--- config.mk ---
export PLATFORM = ihp-sg13g2
export DESIGN_NAME = action_cfg_axil
export DESIGN_NICKNAME = d
export VERILOG_FILES = /design/src/rtl/action_cfg_axil.sv
export SDC_FILE = /design/constraint.sdc
export NUM_CORES = 1
export LEC_CHECK = 0
export BUFFER_PORTS_ARGS = -buffer_cell sg13g2_buf_2
export CORE_MARGIN = 30
export CORE_UTILIZATION = 56
export CTS_BUF_LIST = sg13g2_buf_4
export DETAILED_ROUTE_END_ITERATION = 7
export PLACE_DENSITY_LB_ADDON = 0.15
export SLEW_MARGIN = 40
export SYNTH_ARGS = -nofsm -noshare
export SYNTH_HDL_FRONTEND = slang
export SYNTH_SLANG_ARGS = --single-unit
--- constraint.sdc ---
create_clock -name clk -period 2.65 [get_ports clk]
set_input_delay 0.3975 -clock clk [delete_from_list [all_inputs] [get_ports clk]]
set_output_delay 0.3975 -clock clk [all_outputs]
set_load 0.01 [all_outputs]
--- src/rtl/action_cfg_axil.sv ---
// rtl/action_cfg_axil.sv - AXI4-Lite slave bridging register accesses onto an action-table port
module action_cfg_axil #(
    parameter int TIMEOUT     = 16,
    parameter int NUM_ENTRIES = 1024
) (
    input  logic        clk,
    input  logic        rst_n,
    input  logic [15:0] s_awaddr,
    input  logic        s_awvalid,
    output logic        s_awready,
    input  logic [31:0] s_wdata,
    input  logic [3:0]  s_wstrb,
    input  logic        s_wvalid,
    output logic        s_wready,
    output logic [1:0]  s_bresp,
    output logic        s_bvalid,
    input  logic        s_bready,
    input  logic [15:0] s_araddr,
    input  logic        s_arvalid,
    output logic        s_arready,
    output logic [31:0] s_rdata,
    output logic [1:0]  s_rresp,
    output logic        s_rvalid,
    input  logic        s_rready,
    output logic        tbl_we,
    output logic [15:0] tbl_waddr,
    output logic [31:0] tbl_wdata,
    input  logic        tbl_wdone,
    output logic        tbl_re,
    output logic [9:0]  tbl_raddr,
    input  logic [31:0] tbl_rdata,
    input  logic        tbl_rvalid
);

    localparam int             CW       = $clog2(TIMEOUT + 1);
    localparam logic [CW-1:0]  CNT_MAX  = CW'(TIMEOUT);
    localparam logic [CW-1:0]  CNT_LAST = CW'(TIMEOUT - 1);
    localparam logic [1:0]     RESP_OKAY   = 2'b00;
    localparam logic [1:0]     RESP_SLVERR = 2'b10;
    localparam logic [1:0]     RESP_DECERR = 2'b11;

    typedef enum logic [1:0] {W_IDLE, W_EXEC, W_WAIT, W_RESP} wstate_t;
    typedef enum logic [1:0] {R_IDLE, R_WAIT, R_RESP} rstate_t;

    function automatic logic out_of_range(input logic [15:2] a);
        return (a[15:12] != 4'h0) || (32'(a[11:2]) >= 32'(NUM_ENTRIES));
    endfunction

    // Byte-lane bits never select anything; entries are word aligned.
    logic unused_addr_bits;
    assign unused_addr_bits = ^{s_awaddr[1:0], s_araddr[1:0]};

    logic          rst_done_q;
    wstate_t       wstate_q, wstate_d;
    rstate_t       rstate_q, rstate_d;
    logic          aw_got_q, aw_got_d, w_got_q, w_got_d;
    logic [15:2]   awaddr_q, awaddr_d;
    logic [31:0]   wdata_q, wdata_d;
    logic [3:0]    wstrb_q, wstrb_d;
    logic [1:0]    bresp_q, bresp_d;
    logic [15:0]   tbl_waddr_q, tbl_waddr_d;
    logic [31:0]   tbl_wdata_q, tbl_wdata_d;
    logic [CW-1:0] wcnt_q, wcnt_d;
    logic [1:0]    rresp_q, rresp_d;
    logic [31:0]   rdata_q, rdata_d;
    logic          tbl_re_q, tbl_re_d;
    logic [9:0]    tbl_raddr_q, tbl_raddr_d;
    logic [CW-1:0] rcnt_q, rcnt_d;

    logic awready_w, wready_w, arready_w, aw_fire, w_fire, ar_fire;

    // Readies stay low until the first clock edge after reset release.
    assign awready_w = rst_done_q && (wstate_q == W_IDLE) && !aw_got_q;
    assign wready_w  = rst_done_q && (wstate_q == W_IDLE) && !w_got_q;
    assign arready_w = rst_done_q && (rstate_q == R_IDLE);
    assign aw_fire   = s_awvalid && awready_w;
    assign w_fire    = s_wvalid && wready_w;
    assign ar_fire   = s_arvalid && arready_w;

    always_comb begin
        wstate_d    = wstate_q;
        aw_got_d    = aw_got_q;
        w_got_d     = w_got_q;
        awaddr_d    = awaddr_q;
        wdata_d     = wdata_q;
        wstrb_d     = wstrb_q;
        bresp_d     = bresp_q;
        tbl_waddr_d = tbl_waddr_q;
        tbl_wdata_d = tbl_wdata_q;
        wcnt_d      = (wcnt_q == CNT_MAX) ? wcnt_q : wcnt_q + 1'b1;
        case (wstate_q)
            W_IDLE: begin
                if (aw_fire) begin
                    aw_got_d = 1'b1;
                    awaddr_d = s_awaddr[15:2];
                end
                if (w_fire) begin
                    w_got_d = 1'b1;
                    wdata_d = s_wdata;
                    wstrb_d = s_wstrb;
                end
                if (aw_got_d && w_got_d) begin
                    aw_got_d = 1'b0;
                    w_got_d  = 1'b0;
                    if (out_of_range(awaddr_d)) begin
                        bresp_d  = RESP_DECERR;
                        wstate_d = W_RESP;
                    end else if (wstrb_d != 4'hF) begin
                        bresp_d  = RESP_SLVERR;
                        wstate_d = W_RESP;
                    end else begin
                        tbl_waddr_d = {6'b0, awaddr_d[11:2]};
                        tbl_wdata_d = wdata_d;
                        wstate_d    = W_EXEC;
                    end
                end
            end
            W_EXEC: begin
                wcnt_d   = '0;
                wstate_d = W_WAIT;
            end
            W_WAIT: begin
                if (tbl_wdone) begin
                    bresp_d  = RESP_OKAY;
                    wstate_d = W_RESP;
                end else if (wcnt_q == CNT_LAST) begin
                    bresp_d  = RESP_SLVERR;
                    wstate_d = W_RESP;
                end
            end
            W_RESP: begin
                if (s_bready) wstate_d = W_IDLE;
            end
            default: wstate_d = W_IDLE;
        endcase
    end

    always_comb begin
        rstate_d    = rstate_q;
        rresp_d     = rresp_q;
        rdata_d     = rdata_q;
        tbl_raddr_d = tbl_raddr_q;
        tbl_re_d    = 1'b0;
        rcnt_d      = (rcnt_q == CNT_MAX) ? rcnt_q : rcnt_q + 1'b1;
        case (rstate_q)
            R_IDLE: begin
                if (ar_fire) begin
                    if (out_of_range(s_araddr[15:2])) begin
                        rresp_d  = RESP_DECERR;
                        rdata_d  = '0;
                        rstate_d = R_RESP;
                    end else begin
                        tbl_re_d    = 1'b1;
                        tbl_raddr_d = s_araddr[11:2];
                        rcnt_d      = '0;
                        rstate_d    = R_WAIT;
                    end
                end
            end
            R_WAIT: begin
                if (tbl_rvalid) begin
                    rdata_d  = tbl_rdata;
                    rresp_d  = RESP_OKAY;
                    rstate_d = R_RESP;
                end else if (rcnt_q == CNT_LAST) begin
                    rdata_d  = '0;
                    rresp_d  = RESP_SLVERR;
                    rstate_d = R_RESP;
                end
            end
            R_RESP: begin
                if (s_rready) rstate_d = R_IDLE;
            end
            default: rstate_d = R_IDLE;
        endcase
    end

    always_ff @(posedge clk or negedge rst_n) begin
        if (!rst_n) begin
            rst_done_q  <= 1'b0;
            wstate_q    <= W_IDLE;
            rstate_q    <= R_IDLE;
            aw_got_q    <= 1'b0;
            w_got_q     <= 1'b0;
            awaddr_q    <= '0;
            wdata_q     <= '0;
            wstrb_q     <= '0;
            bresp_q     <= '0;
            tbl_waddr_q <= '0;
            tbl_wdata_q <= '0;
            wcnt_q      <= '0;
            rresp_q     <= '0;
            rdata_q     <= '0;
            tbl_re_q    <= 1'b0;
            tbl_raddr_q <= '0;
            rcnt_q      <= '0;
        end else begin
            rst_done_q  <= 1'b1;
            wstate_q    <= wstate_d;
            rstate_q    <= rstate_d;
            aw_got_q    <= aw_got_d;
            w_got_q     <= w_got_d;
            awaddr_q    <= awaddr_d;
            wdata_q     <= wdata_d;
            wstrb_q     <= wstrb_d;
            bresp_q     <= bresp_d;
            tbl_waddr_q <= tbl_waddr_d;
            tbl_wdata_q <= tbl_wdata_d;
            wcnt_q      <= wcnt_d;
            rresp_q     <= rresp_d;
            rdata_q     <= rdata_d;
            tbl_re_q    <= tbl_re_d;
            tbl_raddr_q <= tbl_raddr_d;
            rcnt_q      <= rcnt_d;
        end
    end

    assign s_awready = awready_w;
    assign s_wready  = wready_w;
    assign s_arready = arready_w;
    assign s_bvalid  = (wstate_q == W_RESP);
    assign s_bresp   = bresp_q;
    assign s_rvalid  = (rstate_q == R_RESP);
    assign s_rresp   = rresp_q;
    assign s_rdata   = rdata_q;
    assign tbl_we    = (wstate_q == W_EXEC);
    assign tbl_waddr = tbl_waddr_q;
    assign tbl_wdata = tbl_wdata_q;
    assign tbl_re    = tbl_re_q;
    assign tbl_raddr = tbl_raddr_q;

endmodule

==> impl_metrics.py, run 1 <==
metrics = {
    "layout": {
        "fin_nets": 837,
        "synthToLayoutAreaGrowth_pct": 22.12,
        "multi_input_area_sq_mm": 0.003369,
        "post-route-cell-area_sq_mm": 0.01406,
        "diodes": 0,
        "layout_common_cells": "buf_2, dfrbpq_1, mux2_1, buf_4, buf_1",
        "drive_gt1_share_pct": 34.66,
        "layout.area.seq_sq_mm": 0.007642,
        "stdcell_count": 730,
        "fillers": 851,
        "layout_commonest_cell": "buf_2",
    },
    "timing": {
        "drv_fanout": 1,
        "slew_headroom_pct": 86.65,
        "hold_viol": 0,
        "grt_setup_unrepaired": "no",
        "worst_pin_slew_ns": 0.3347,
        "setup_viol": 0,
        "skew_ns": 0.01050,
        "fmax_mhz": 533.6,
        "slew_violations": 0,
        "finalCritPeriodShare_pct": 70.72,
        "period_needed_ns": 1.874,
        "finalSetupTns_ns": 0,
    },
    "clock_network": {
        "htreeDepth": 5,
        "cts_hold_buf": 0,
        "cts_buffers": 49,
        "cts-root-buf": "buf_4",
        "clock_path_buffers": 3,
        "tritoncts": "built",
        "cts_resized": 0,
        "clkTransAtPathRegs_ns": 0.04,
        "cts.sinks": 156,
        "clock_latency_ns": 0.38,
        "cts_setup_buffers": 0,
    },
    "global_routing": {
        "grt_max_degree": 17,
        "track_usage_pct": 7.588,
        "grt_pass1_vias": 4709,
        "antenna_found_initial": 0,
        "grt_pass1_wl_mm": 35.18,
        "grt_overflow": 0,
    },
    "power": {
        "p_per_area_mw_per_mm2": 420.3,
        "vdd_drop_max_mv": 3.718,
        "power.total_w": 0.005909,
        "leakage_nw": 475.7,
    },
    "critical_path": {
        "ff2ff_setup_slack_ns": 0.78,
        "cp_max_fo": 8,
        "worstPathRequired_ns": 2.91,
        "crit_arrival_ns": 2.14,
        "end_kind": "flip-flop",
        "regToRegEndpoint": "tbl_waddr[4]",
        "cp_cell_sequence": "nor2_2, nand4_1, buf_1, mux2_1, nor3_2, buf_1, mux2_1",
        "crit_slowest_cell": "nor3_2",
        "cp-start-kind": "flip-flop",
        "rr_worst_depth": 7,
        "crit_type": "flip-flop to flip-flop",
        "reg2reg_from": "wstate_q[0]",
        "cpPeakStageDelay_ns": 0.31,
    },
    "run": {
        "maxCapViolCount": 0,
    },
    "place": {
        "gp_congestion": 0.5995,
        "hpwl_mm": 19.37,
        "placed_cells": 677,
        "port_buffers": 199,
        "place_area_sq_mm": 0.01333,
    },
    "route": {
        "finalWirelength_mm": 23.71,
        "wl_per_cell_um": 32.48,
        "wl_metal4_um": 279,
        "drcViolationCount": 0,
        "viasPerCell": 5.758,
        "metal3_length_mm": 11.38,
        "drt_iter0_markers": 178,
        "drtAntennaViolNets": 0,
        "vias": 4203,
        "metal2_length_mm": 12.06,
        "first_pass_iters": 4,
    },
    "hold_path": {
        "hold_path.class": "primary input to flip-flop",
        "hold_depth": 2,
        "hp-start": "s_bready",
        "hold_end": "wstate_q[1]",
    },
    "status": {
        "violations": "fanout limit",
        "status": "finished, violations left",
    },
    "logic_synthesis": {
        "syn_area_sq_mm": 0.01151,
        "synth_warnings": 1,
        "avgSynthCellArea_sq_um": 25.59,
        "synth.distinct_cells": 29,
        "synth_ff_type": "dfrbpq_1",
        "synth_seq_cells": 156,
        "syn-instance-count": 450,
        "ys_seq_area_share_pct": 66.37,
    },
    "die": {
        "die_width_um": 203.4,
        "start_util_pct": 57.55,
        "core_area_sq_mm": 0.02001,
        "dieArea_sq_mm": 0.04137,
        "rows": 37,
        "n_tap_cell": 0,
        "die_y_um": 203.4,
        "ios": 210,
    },
}
[synth_stat cells (3+ instances only)]
cell type  count  area (sq um)
nand2_1        7         50.80
xnor2_1        4         58.06
buf_1         19         137.9
o21ai_1        8         72.58
a21o_1        32         406.4
nand3_1        5         45.36
nor4_1         3         32.66
and2_1        34         308.4
dfrbpq_1     156          7642
nor3_1         5         45.36
a21oi_1        5         45.36
nand2b_1       5         45.36
nand4_1        7         76.20
xor2_1         4         58.06
inv_1         17         92.53
nor2_1        13         94.35
or4_1          3         43.55
buf_16         4         181.4
mux2_1       104          1887
[cell families after synthesis]
group,synth area share (%)
flip-flops,66.37
multiplexers,16.39
AND/OR/NAND/NOR,6.997
AO/OA/AOI/OAI,4.869
buffers and inverters,4.239
XOR/XNOR,1.009
other,0.1261
[per-stage QoR]
stage / hold slack, ns / setup WS (ns) / utilization, %
6_report: 0.1683 / 0.7758 / 70.29
5_1_grt: 0.1381 / 0.5954 / 70.29
4_1_cts: 0.1495 / 0.7477 / 70.29
3_5_place_dp: 0.2792 / 0.6962 / 66.62
3_3_place_gp: 0.2752 / 0.6794 / 66.62
2_1_floorplan: 0.2882 / 1.284 / -
[worst max path at each step]
stage                     cells after the start  slack [ns]      endpoint   startpoint
after CTS                                     7        0.75  tbl_waddr[4]  wstate_q[0]
after detailed placement                      7        0.70  tbl_waddr[4]    s_awvalid
after global routing                          7        0.60  tbl_waddr[4]  wstate_q[0]
after floorplan                               7        1.28  tbl_waddr[0]    s_awvalid
after global placement                        7        0.68  tbl_waddr[8]    s_awvalid
final                                         7        0.78  tbl_waddr[4]  wstate_q[0]
[report_power, final]
part	internal [W]	switching, W
Combinational	0.000371	0.000322
Sequential	0.00384	0.000144
Clock	0.000678	0.000552
[flip-flops by register name, summed over array words and instances (netlist names)]
name	flops
aw_got_q	1
rst_done_q	1
wcnt_q	5
tbl_raddr	10
tbl_waddr	10
rcnt_q	5
wdata_q	32
wstate_q	2
rstate_q	2
s_rdata	32
w_got_q	1
s_bresp	2
wstrb_q	4
awaddr_q	14
s_rresp	2
tbl_re	1
tbl_wdata	32
[critical path, delay by kind of cell (launching register included)]
kind,cells,cell delay (ns)
DFF,1,0.23
muxes,2,0.43
buffers and inverters,2,0.48
and+or+nand+nor,3,0.61
[area by class of cell]
type,count,area share (%)
Clock inverter,4,0.1548
Clock buffer,49,5.058
Inverter,17,0.6581
Multi-Input combinational cell,248,23.96
Sequential cell,156,54.35
Tie cell,7,0.3613
Timing Repair Buffer,249,15.46
[layer usage]
| metal | vias to the layer above | global-route usage, % | share of wire (%) |
|---|---|---|---|
| Metal1 | 2222 | - | - |
| Metal2 | 1934 | 17.77 | 51 |
| Metal3 | 47 | 13.03 | 48 |
| Metal4 | 0 | 0.03156 | 1.2 |
| Metal5 | - | 0 | 0 |
Power figures use the tool's default switching activity.
==> inputs of run 2 (changes only) <==
Settings changed: CORE_UTILIZATION 56 to 53.
Clock period 2.65 ns to 1.85 ns, I/O delays scaled along.
==> run 2 against run 1 <==
The flow still finishes with violations (fanout limit). Combinational power rose by 43%. Sequential cell count did not move. Clock power rose by 45%. Worst hold slack got worse by 0.12 ns. Largest cell class unchanged. Clock-buffer cell count did not move. Critical endpoint is now tbl_wdata[10]. Critical path depth did not move.
==> impl_metrics.py, run 2 (same netlist as run 1, synthesis figures left out) <==
metrics = {
    "status": {
        "status": "finished, violations left",
        "violations": "fanout limit",
    },
    "power": {
        "p_sw_w": 0.001475,
        "p_seq_share_pct": 67.3,
        "leakage_nw": 535.8,
        "clkPwrFrac_pct": 21.0,
        "p_per_area_mw_per_mm2": 599.4,
        "sw_frac_of_total_pct": 17.38,
        "vdd_drop_max_mv": 8.212,
        "combPwrFrac_pct": 11.7,
        "power.total_w": 0.008486,
        "p_int_w": 0.007011,
    },
    "die": {
        "ios": 210,
        "rows": 38,
        "start_util_pct": 54.58,
        "core_area_sq_mm": 0.02110,
        "n_tap_cell": 0,
        "die_width_um": 207.4,
        "dieArea_sq_mm": 0.04301,
        "die_y_um": 207.4,
    },
    "critical_path": {
        "cp_top_family": "simple AND/OR/NAND/NOR gates",
        "worstPathRequired_ns": 2.11,
        "crit_slowest_cell": "mux2_1",
        "regToRegEndpoint": "tbl_wdata[10]",
        "crit_arrival_ns": 1.92,
        "cp.buffers_inverters": 2,
        "cp-start-kind": "flip-flop",
        "ff2ff_setup_slack_ns": 0.19,
        "cp_cell_sequence": "nor2_2, nand4_1, mux2_1, nor3_2, buf_8, buf_2, mux2_1",
        "reg2reg_from": "wstate_q[0]",
        "cp_common_cell": "mux2_1",
        "cpPeakStageDelay_ns": 0.23,
        "cp_max_fo": 8,
        "end_kind": "flip-flop",
        "crit_type": "flip-flop to flip-flop",
        "rr_worst_depth": 7,
    },
    "global_routing": {
        "top_usage_layer": "Metal2",
        "grt_pass1_vias": 4758,
        "grt_max_degree": 17,
        "grtUsagemetal2_pct": 16.97,
        "grt_overflow": 0,
        "grtUsagemetal3_pct": 13.11,
        "grt_pass1_wl_mm": 35.55,
        "antenna_found_initial": 0,
        "track_usage_pct": 7.430,
        "grt_use_metal4_pct": 0,
    },
    "clock_network": {
        "clkTransAtPathRegs_ns": 0.04,
        "cts-root-buf": "buf_4",
        "cts_setup_buffers": 0,
        "cts_resized": 0,
        "cts_buffers": 49,
        "htreeDepth": 5,
        "clock_latency_ns": 0.38,
        "clock_path_buffers": 3,
        "tritoncts": "built",
        "cts.sinks": 156,
        "cts_hold_buf": 0,
    },
    "layout": {
        "final_util_pct": 67.11,
        "fillers": 943,
        "drive_gt1_share_pct": 34.96,
        "stdcell_count": 738,
        "post-route-cell-area_sq_mm": 0.01416,
        "layout_common_cells": "buf_2, dfrbpq_1, mux2_1, buf_1, buf_4",
        "synthToLayoutAreaGrowth_pct": 22.96,
        "layout_commonest_cell": "buf_2",
        "fin_nets": 845,
        "diodes": 0,
    },
    "timing": {
        "worst_pin_slew_ns": 0.2515,
        "fmax_mhz": 602.7,
        "period_needed_ns": 1.659,
        "hold_viol": 0,
        "finalSetupTns_ns": 0,
        "skew_ns": 0.009613,
        "setup_viol": 0,
        "slew_headroom_pct": 89.97,
        "slew_violations": 0,
        "finalCritPeriodShare_pct": 89.69,
        "drv_fanout": 1,
        "grt_setup_unrepaired": "no",
    },
    "hold_path": {
        "hold_depth": 2,
        "hold_end": "wstate_q[0]",
        "hold_path.class": "primary input to flip-flop",
        "hp-start": "s_bready",
    },
    "route": {
        "viasPerCell": 5.718,
        "wl_per_cell_um": 33.18,
        "drtAntennaViolNets": 0,
        "first_pass_iters": 6,
        "finalWirelength_mm": 24.49,
        "vias": 4220,
        "drcViolationCount": 0,
        "drt_iter0_markers": 146,
    },
    "place": {
        "place_area_sq_mm": 0.01342,
        "port_buffers": 199,
        "placed_cells": 685,
        "hpwl_mm": 19.86,
        "gp_congestion": 0.6367,
    },
    "run": {
        "maxCapViolCount": 0,
    },
}
run 2: cell types whose count changed in the layout (fill, tap and decap cells not counted):
cell,change
buf_8,+2
buf_1,+3
buf_2,+3
run 2: layout make-up:
type | instances | area, sq um | area share (%)
flip-flops and latches | 156 | 7642 | 53.98
clock buffers | 49 | 711.2 | 5.024
tie cells | 7 | 50.80 | 0.3588
multi-input cells | 248 | 3369 | 23.80
inverters | 17 | 92.53 | 0.6536
repair buffers | 257 | 2270 | 16.03
clock inverters | 4 | 21.77 | 0.1538
run 2: how the worst max path moves through the flow:
stage | startpoint | end | slack (ns) | depth (start not counted)
after floorplan | wstate_q[1] | tbl_waddr[0] | 0.50 | 9
after global placement | wstate_q[0] | tbl_wdata[19] | 0.22 | 7
after detailed placement | wstate_q[0] | tbl_wdata[18] | 0.19 | 7
after CTS | wstate_q[0] | tbl_wdata[9] | 0.17 | 7
after global routing | wstate_q[0] | tbl_wdata[19] | 0.04 | 7
final | wstate_q[0] | tbl_wdata[10] | 0.19 | 7
run 2: worst reg2reg max path, stage by stage, from the launching register on:
cell	delay, ns
dfrbpq_1	0.22
nor2_2	0.15
nand4_1	0.22
mux2_1	0.23
nor3_2	0.22
buf_8	0.15
buf_2	0.16
mux2_1	0.19
run 2: through the flow:
step                worst slack [ns]  hold slack [ns]
CTS                           0.1732          0.02498
global placement              0.2227           0.2772
finish                        0.1907          0.04729
floorplan                     0.5027           0.2882
detailed placement            0.1874           0.2903
global route                 0.03943         0.009332
run 2: metal layers:
metal / part of all wire (%) / wire (um)
Metal5: 0 / 0
Metal4: 0.23 / 56
Metal3: 50 / 12290
Metal2: 50 / 12140
run 2: power groups by stage:
stage	Combinational [W]	Sequential (W)	Clock [W]
after floorplan	0.000653	0.00572	0
after global placement	0.000956	0.00575	0
after detailed placement	0.00101	0.00576	0
after CTS	0.00100	0.00572	0.00181
after global routing	0.00111	0.00575	0.00195
final	0.000993	0.00571	0.00178
==> inputs of run 3 (changes only) <==
Settings changed: SETUP_SLACK_MARGIN from default to 0.2.
Clock period 1.85 ns to 1.8 ns, I/O delays scaled along.
==> run 3 against run 2 <==
The flow still finishes with violations (fanout limit). Final cell count up 1.1%. Clock skew up 0.0015 ns. First-iteration DRC count up 30%. Sequential cell count unchanged. Clock-buffer cell count unchanged. Combinational power up 7%. Global-route usage up 0.14 points. Sequential share of layout area down 0.46 points. Worst hold slack better by 0.035 ns. Via count up 1.2%. Largest power group unchanged.
==> impl_metrics.py, run 3 (same netlist as run 1, synthesis figures left out) <==
metrics = {
    "status": {
        "status": "finished, violations left",
        "violations": "fanout limit",
    },
    "clock_network": {
        "clkTransAtPathRegs_ns": 0.04,
        "htreeDepth": 5,
        "clock_latency_ns": 0.39,
        "tritoncts": "built",
        "cts_buffers": 49,
        "cts.sinks": 156,
        "cts-root-buf": "buf_4",
        "clock_path_buffers": 3,
    },
    "layout": {
        "drive_gt1_share_pct": 35.66,
        "post-route-cell-area_sq_mm": 0.01428,
        "diodes": 0,
        "layout_commonest_cell": "buf_2",
        "layout_common_cells": "buf_2, dfrbpq_1, mux2_1, buf_1, buf_4",
        "synthToLayoutAreaGrowth_pct": 24.05,
        "fin_nets": 853,
    },
    "hold_path": {
        "hold_path.class": "primary input to flip-flop",
    },
    "timing": {
        "hold_viol": 0,
        "period_needed_ns": 1.473,
        "finalCritPeriodShare_pct": 81.86,
        "worst_pin_slew_ns": 0.2658,
        "setup_viol": 0,
        "grt_setup_unrepaired": "yes",
        "finalSetupTns_ns": 0,
        "slew_headroom_pct": 89.40,
        "fmax_mhz": 678.7,
        "skew_ns": 0.01107,
        "slew_violations": 0,
        "drv_fanout": 1,
    },
    "route": {
        "drcViolationCount": 0,
        "vias": 4269,
        "drt_iter0_markers": 190,
        "finalWirelength_mm": 24.68,
        "drtAntennaViolNets": 0,
        "first_pass_iters": 4,
        "viasPerCell": 5.723,
        "wl_per_cell_um": 33.09,
    },
    "power": {
        "vdd_drop_max_mv": 5.737,
        "p_per_area_mw_per_mm2": 613.6,
        "power.total_w": 0.008764,
        "leakage_nw": 531.3,
    },
    "place": {
        "gp_congestion": 0.6133,
        "place_area_sq_mm": 0.01346,
        "port_buffers": 199,
        "hpwl_mm": 20.00,
    },
    "global_routing": {
        "antenna_found_initial": 0,
        "grt_pass1_vias": 4799,
        "grt_max_degree": 17,
        "track_usage_pct": 7.571,
        "grt_overflow": 0,
        "grt_pass1_wl_mm": 35.68,
    },
    "critical_path": {
        "cp.buffers_inverters": 3,
        "cp_cell_sequence": "nor2_2, nand4_1, mux2_1, nor3_2, buf_8, buf_8, buf_2, mux2_1",
        "cp_top_family": "simple AND/OR/NAND/NOR gates",
        "crit_type": "flip-flop to flip-flop",
        "worstPathRequired_ns": 2.07,
        "cp-start-kind": "flip-flop",
        "cp_max_fo": 7,
        "crit_arrival_ns": 1.74,
        "end_kind": "flip-flop",
        "crit_slowest_cell": "mux2_1",
        "cpPeakStageDelay_ns": 0.24,
    },
    "die": {
        "die_width_um": 207.4,
        "n_tap_cell": 0,
        "ios": 210,
        "dieArea_sq_mm": 0.04301,
        "start_util_pct": 54.58,
        "die_y_um": 207.4,
        "core_area_sq_mm": 0.02110,
        "rows": 38,
    },
    "run": {
        "maxCapViolCount": 0,
    },
}
==> run 3: final cells by class <==
| type | count | area [sq um] |
|---|---|---|
| flip-flops and latches | 156 | 7644 |
| fillers | 939 | 6815 |
| multi-input cells | 248 | 3371 |
| repair buffers | 265 | 2391 |
| clock buffers | 49 | 711.2 |
| inverters | 17 | 92.53 |
| tie cells | 7 | 50.80 |
| clock inverters | 4 | 21.77 |
==> run 3: path summary, 6_finish.rpt <==
kind / cells after the start / startpoint / slack, ns / endpoint
min in group asynchronous: 2 / rst_n / 0.29 / tbl_wdata[14]
max reg2reg: 8 / wstate_q[0] / 0.33 / tbl_wdata[13]
max in group asynchronous: 3 / rst_n / 1.13 / tbl_waddr[9]
min reg2reg: 2 / s_rresp[1] / 0.30 / s_rresp[1]
min: 2 / s_araddr[3] / 0.08 / tbl_raddr[1]
max: 8 / wstate_q[0] / 0.33 / tbl_wdata[13]
==> run 3: metal layers <==
layer / up-vias / routed length, um / part of all wire [%] / GRT usage [%]
Metal5: - / 0 / 0 / 0
Metal4: 0 / 237 / 0.96 / 0
Metal3: 52 / 12280 / 50 / 13.27
Metal2: 1947 / 12160 / 49 / 17.41
Metal1: 2270 / - / - / -
==> run 3: where the power goes <==
part | switching (W) | internal [W] | total, W
Sequential | 0.000216 | 0.00566 | 0.00587
Combinational | 0.000488 | 0.000570 | 0.00106
Clock | 0.000834 | 0.000999 | 0.00183
==> run 3: through the flow <==
step	cells	utilization [%]	hold WS (ns)	worst slack [ns]
after CTS	741	67.46	0.01246	0.2347
after floorplan	455	-	0.2882	0.4527
after detailed placement	686	63.82	0.2899	0.1261
after global placement	686	63.82	0.2765	0.1893
after global routing	746	67.70	0.03130	0.1963
final	746	67.70	0.08187	0.3266
==> run 3: timing repair <==
action	CTS	global route
endpoints found under the hold margin	0	2
pin swaps	2	2
setup buffers	2	4
resized for setup	2	3
gates cloned	0	0
hold buffers	0	1
setup endpoints to repair	35	36
